$ cat src/rtl/pe_acc_cswitch_if.sv
// Adder-side, control and drain-chain signals of one PE accumulator stage.
// The master modport drives the stage inputs; the slave modport is the stage itself.
interface pe_acc_cswitch_if #(
    parameter int OC_W = 16
);
    logic            i_en;
    logic            i_acc_valid;
    logic [OC_W-1:0] i_sum;
    logic            i_cswitch;
    logic            i_shift;
    logic [OC_W-1:0] i_chain;
    logic [OC_W-1:0] o_c;
    logic [OC_W-1:0] o_chain;
    logic            o_busy;
    logic            o_err;

    modport master (
        output i_en, i_acc_valid, i_sum, i_cswitch, i_shift, i_chain,
        input  o_c, o_chain, o_busy, o_err
    );

    modport slave (
        input  i_en, i_acc_valid, i_sum, i_cswitch, i_shift, i_chain,
        output o_c, o_chain, o_busy, o_err
    );
endinterface

$ cat src/rtl/pe_acc_cswitch.sv
// Output-stationary PE accumulator with a context-switch shadow register
// that forms one stage of a per-column result drain chain.
module pe_acc_cswitch #(
    parameter int OC_W      = 16,
    parameter int CHAIN_LEN = 8
) (
    input  logic                 i_clk,
    input  logic                 i_rst,
    pe_acc_cswitch_if.slave      bus
);
    localparam int CW = $clog2(CHAIN_LEN + 1);

    typedef enum logic {
        IDLE,
        DRAIN
    } state_t;

    logic [OC_W-1:0] acc, acc_d;
    logic [OC_W-1:0] shadow, shadow_d;
    logic [CW-1:0]   cnt, cnt_d;
    logic            err, err_d;
    logic            mac;
    state_t          state;

    // The drain counter is the state register; the enum is its decoded view.
    always_ff @(posedge i_clk) begin
        if (i_rst) begin
            acc    <= '0;
            shadow <= '0;
            cnt    <= '0;
            err    <= 1'b0;
        end else begin
            acc    <= acc_d;
            shadow <= shadow_d;
            cnt    <= cnt_d;
            err    <= err_d;
        end
    end

    always_comb begin
        state    = (cnt != '0) ? DRAIN : IDLE;
        mac      = bus.i_en & bus.i_acc_valid;
        acc_d    = acc;
        shadow_d = shadow;
        cnt_d    = cnt;
        err_d    = err;

        if (bus.i_cswitch) begin
            // A MAC landing in the switch cycle belongs to the finished tile.
            acc_d    = '0;
            shadow_d = mac ? bus.i_sum : acc;
            cnt_d    = CW'(CHAIN_LEN);
            if (state == DRAIN) begin
                err_d = 1'b1;
            end
        end else begin
            if (mac) begin
                acc_d = bus.i_sum;
            end
            if (bus.i_shift) begin
                shadow_d = bus.i_chain;
                if (state == DRAIN) begin
                    cnt_d = cnt - 1'b1;
                end
            end
        end
    end

    assign bus.o_c     = acc;
    assign bus.o_chain = shadow;
    assign bus.o_busy  = (cnt != '0);
    assign bus.o_err   = err;
endmodule

$ cat src/flat_wrapper.sv
// flat-port wrapper written by rule: the top's interface ports become plain ports
module pe_acc_cswitch_flat 
#(
    parameter int OC_W      = 16,
    parameter int CHAIN_LEN = 8
)
  (i_clk, i_rst, bus_i_en, bus_i_acc_valid, bus_i_sum, bus_i_cswitch, bus_i_shift, bus_i_chain, bus_o_c, bus_o_chain, bus_o_busy, bus_o_err);
  pe_acc_cswitch_if #(.OC_W(OC_W)) bus_i ();
  input  logic i_clk;
  input  logic i_rst;
  input wire logic [$bits(bus_i.i_en)-1:0] bus_i_en;
  input wire logic [$bits(bus_i.i_acc_valid)-1:0] bus_i_acc_valid;
  input wire logic [$bits(bus_i.i_sum)-1:0] bus_i_sum;
  input wire logic [$bits(bus_i.i_cswitch)-1:0] bus_i_cswitch;
  input wire logic [$bits(bus_i.i_shift)-1:0] bus_i_shift;
  input wire logic [$bits(bus_i.i_chain)-1:0] bus_i_chain;
  output wire logic [$bits(bus_i.o_c)-1:0] bus_o_c;
  output wire logic [$bits(bus_i.o_chain)-1:0] bus_o_chain;
  output wire logic [$bits(bus_i.o_busy)-1:0] bus_o_busy;
  output wire logic [$bits(bus_i.o_err)-1:0] bus_o_err;
  assign bus_i.i_en = bus_i_en;
  assign bus_i.i_acc_valid = bus_i_acc_valid;
  assign bus_i.i_sum = bus_i_sum;
  assign bus_i.i_cswitch = bus_i_cswitch;
  assign bus_i.i_shift = bus_i_shift;
  assign bus_i.i_chain = bus_i_chain;
  assign bus_o_c = bus_i.o_c;
  assign bus_o_chain = bus_i.o_chain;
  assign bus_o_busy = bus_i.o_busy;
  assign bus_o_err = bus_i.o_err;
  pe_acc_cswitch #(.OC_W(OC_W), .CHAIN_LEN(CHAIN_LEN)) u_core (.i_clk(i_clk), .i_rst(i_rst), .bus(bus_i));
endmodule
$ cat config.mk
export PLATFORM = ihp-sg13g2
export DESIGN_NAME = pe_acc_cswitch_flat
export DESIGN_NICKNAME = d
export VERILOG_FILES = /design/src/rtl/pe_acc_cswitch_if.sv /design/src/rtl/pe_acc_cswitch.sv /design/src/flat_wrapper.sv
export SDC_FILE = /design/constraint.sdc
export NUM_CORES = 1
export LEC_CHECK = 0
export BUFFER_PORTS_ARGS = -buffer_cell sg13g2_buf_4
export CAP_MARGIN = 0
export CORE_AREA = 18 18 108 93
export CTS_CLUSTER_DIAMETER = 60
export DETAILED_ROUTE_END_ITERATION = 8
export DIE_AREA = 0 0 126 111
export GPL_ROUTABILITY_DRIVEN = 0
export PLACE_DENSITY = 0.85
export SETUP_SLACK_MARGIN = 0.1
export SKIP_CTS_REPAIR_TIMING = 1
export SLEW_MARGIN = 20
export SYNTH_ARGS = -nofsm -noshare
export SYNTH_HDL_FRONTEND = slang
export SYNTH_SLANG_ARGS = --single-unit
$ cat constraint.sdc
create_clock -name i_clk -period 2.25 [get_ports i_clk]
set_clock_uncertainty 0.1 [all_clocks]
set_input_delay 0.225 -clock i_clk [delete_from_list [all_inputs] [get_ports i_clk]]
set_output_delay 0.225 -clock i_clk [all_outputs]
set_load 0.01 [all_outputs]
==> flow_summary_export.csv <==
group,metric,value,unit
setup_path,critPathKind,"register to primary output",
setup_path,required,1.92,ns
logic_synthesis,synth_ff_type,"dfrbpq_1",
finish,syn_to_final_growth,37.5,%
clock_network,cts-buffers-inserted,9,
floorplanning,dieWidth,126,um
outcome,status,"completed",
logic_synthesis,synth_area,3450,um^2
logic_synthesis,ys_seq_elements,37,
routing,antenna_left,0,
clock_network,ctsHtreeMaxLevel,3,
floorplanning,ioPinCount,72,
job,max-cap-violations,0,
logic_synthesis,synth_area_leaders,"dfrbpq_1 (53%), a21oi_2 (8.4%), mux2_1 (8.4%)",
timing,drv_fanout,0,
timing,relSlewSlack,90.5,%
floorplanning,dieArea,14000,um^2
floorplanning,taps,0,
clock_network,cts_max_path_buffers,2,
routing,drc,0,
floorplanning,start_util,53.4,%
global_route,grt_max_degree,9,
routing,wl_per_cell,25.5,um
logic_synthesis,synth.most_common_cell,"dfrbpq_1",
setup_path,crit_slowest_cell,"or4_1",
setup_path,crit_path_start_kind,"register",
hold_path,hold_path_class,"primary input to register",
global_route,grt_antenna_before_repair,0,
hold_path,holdPathStages,2,
routing,vias,1552,
routing,drt_first_pass_iters,4,
timing,rsz0062_at_grt,"no",
clock_network,path_clk_slew,0.04,ns
power_and_ir_drop,powerDensity,297,nW/um^2
logic_synthesis,synth_cell_type_count,20,
clock_network,cts.sinks,37,
logic_synthesis,synth_top_area_share,52.6,%
logic_synthesis,syn_area_per_cell,20.3,um^2
setup_path,startpoint,"u_core.cnt[0]$_SDFFE_PP0P_",
power_and_ir_drop,fin_total_pwr,1410,uW
setup_path,critPathBufInv,1,
timing,worst_pin_slew,0.237,ns
placement,dp.cells,280,
logic_synthesis,synthCells,170,
setup_path,crit_path_cell_trace,"or4_1, buf_4",
logic_synthesis,yosysWarnings,1,
timing,finalSetupTns,0,ns
clock_network,root_buffer,"buf_4",
setup_path,reg2reg_to,"u_core.cnt[2]$_SDFFE_PP0P_",
routing,drt-total-wl,7.45,mm
logic_synthesis,yosys-top-cells-count,"dfrbpq_1 (37), a21oi_2 (20), o21ai_1 (19)",
timing,worst_hold_slack,0.0243,ns
power_and_ir_drop,p_leak,0.142,uW
setup_path,slowest_delay,0.26,ns
timing,drv_slew,0,
setup_path,cp-endpoint,"bus_o_busy",
setup_path,path_max_fanout,5,
timing,clock.fmax,876,MHz
setup_path,r2r-start,"u_core.cnt[0]$_SDFFE_PP0P_",
power_and_ir_drop,ir_worst_vdd,5.53,mV
setup_path,arrival,0.82,ns
timing,hold_violations,0,
timing,timing.final.crit_share,50.7,%
routing,routed_via_density,5.32,
placement,hpwl,6.18,mm
clock_network,cts_tree,"done",
global_route,overflow,0,
floorplanning,core_area,6450,um^2
routing,drt_iter0_drc,76,
placement,port_buffers,71,
floorplanning,rows,19,
floorplanning,fp.dieH,111,um
setup_path,crit_family,"simple AND/OR/NAND/NOR gates",
finish,fin_cells,292,
global_route,grt_pass1_wl,11.4,mm
timing,setup-violations-final,0,
global_route,grt_pass1_vias,1649,
finish,drive_above_1_share,34.9,%
logic_synthesis,synth_seq_area_share,52.6,%
placement,dpl_cell_area,4590,um^2
finish,layout.nets,329,
finish,n_antenna_cell,0,
setup_path,rrSetupSlack,1.42,ns
setup_path,rr_worst_depth,3,
setup_path,critPathCaptureType,"primary output",
setup_path,path_depth,2,
clock_network,clock_latency,0.23,ns
finish,design_area,4740,um^2
timing,final.min_clock_period,1.14,ns
global_route,grt_use_total,7.68,%
logic_synthesis,synth_top_cell_by_area,"dfrbpq_1",
## metal layers
| metal | global-route usage (%) | vias up | wire (um) |
|---|---|---|---|
| Metal3 | 11.4 | 29 | 3040 |
| Metal2 | 20.5 | 692 | 4300 |
| Metal4 | 0 | 0 | 112 |
| Metal5 | 0 | - | 0 |
| Metal1 | - | 831 | - |
## flip-flops by register name, summed over array words and instances (netlist names)
signal,flops
u_core.bus.o_c,16
u_core.cnt,4
u_core.bus.o_err,1
u_core.bus.o_chain,16
## cells by family (layout without fill, tap and decap cells)
| kind of cell | after synthesis | after routing | synth area share (%) |
|---|---|---|---|
| muxes | 16 | 16 | 8.43 |
| AOI/OAI and AO/OA | 55 | 55 | 17.6 |
| and+or+nand+nor | 44 | 44 | 12.8 |
| buffers and inverters | 17 | 103 | 8.27 |
| DFF | 37 | 37 | 52.6 |
| other | 1 | 37 | 0.211 |
## report_power, final
group          internal (uW)  switching, uW
registers                922           11.1
clock network            150            155
logic                   91.9           77.6
## worst min-delay path by stage
stage	from	end	slack, ns
after detailed placement	u_core.bus.o_err$_SDFFE_PP0P_	u_core.bus.o_err$_SDFFE_PP0P_	0.19
after floorplan	i_rst	u_core.bus.o_err$_SDFFE_PP0P_	0.18
after global placement	u_core.bus.o_err$_SDFFE_PP0P_	u_core.bus.o_err$_SDFFE_PP0P_	0.17
final	i_rst	u_core.bus.o_err$_SDFFE_PP0P_	0.02
after CTS	i_rst	u_core.bus.o_err$_SDFFE_PP0P_	0.01
after global routing	i_rst	u_core.bus.o_err$_SDFFE_PP0P_	0.004
## stage by stage
stage | setup WS (ns) | utilization, %
4_1_cts | 1.10 | 73.5
2_1_floorplan | 1.39 | -
3_3_place_gp | 1.00 | 71.2
3_5_place_dp | 1.00 | 71.2
5_1_grt | 1.05 | 73.5
6_report | 1.11 | 73.5
## cell type report
cell class	instances	area, um^2
multi-input cells	115	1340
repair buffers	88	1150
inverters	3	16.3
tie cells	37	269
clock buffers	9	131
fillers	298	1710
clock inverters	3	16.3
flip-flops and latches	37	1810
## cells in the final DEF (no fill, tap or decap), drive strengths merged, types with 2 or more instances in the layout
cell / n
a21oi: 36
dfrbpq: 37
or2: 2
buf: 97
nand2: 3
mux2: 16
tiehi: 37
and3: 16
nor2: 18
o21ai: 19
or4: 2
inv: 6
No activity file was read; power rests on OpenSTA's default activity.
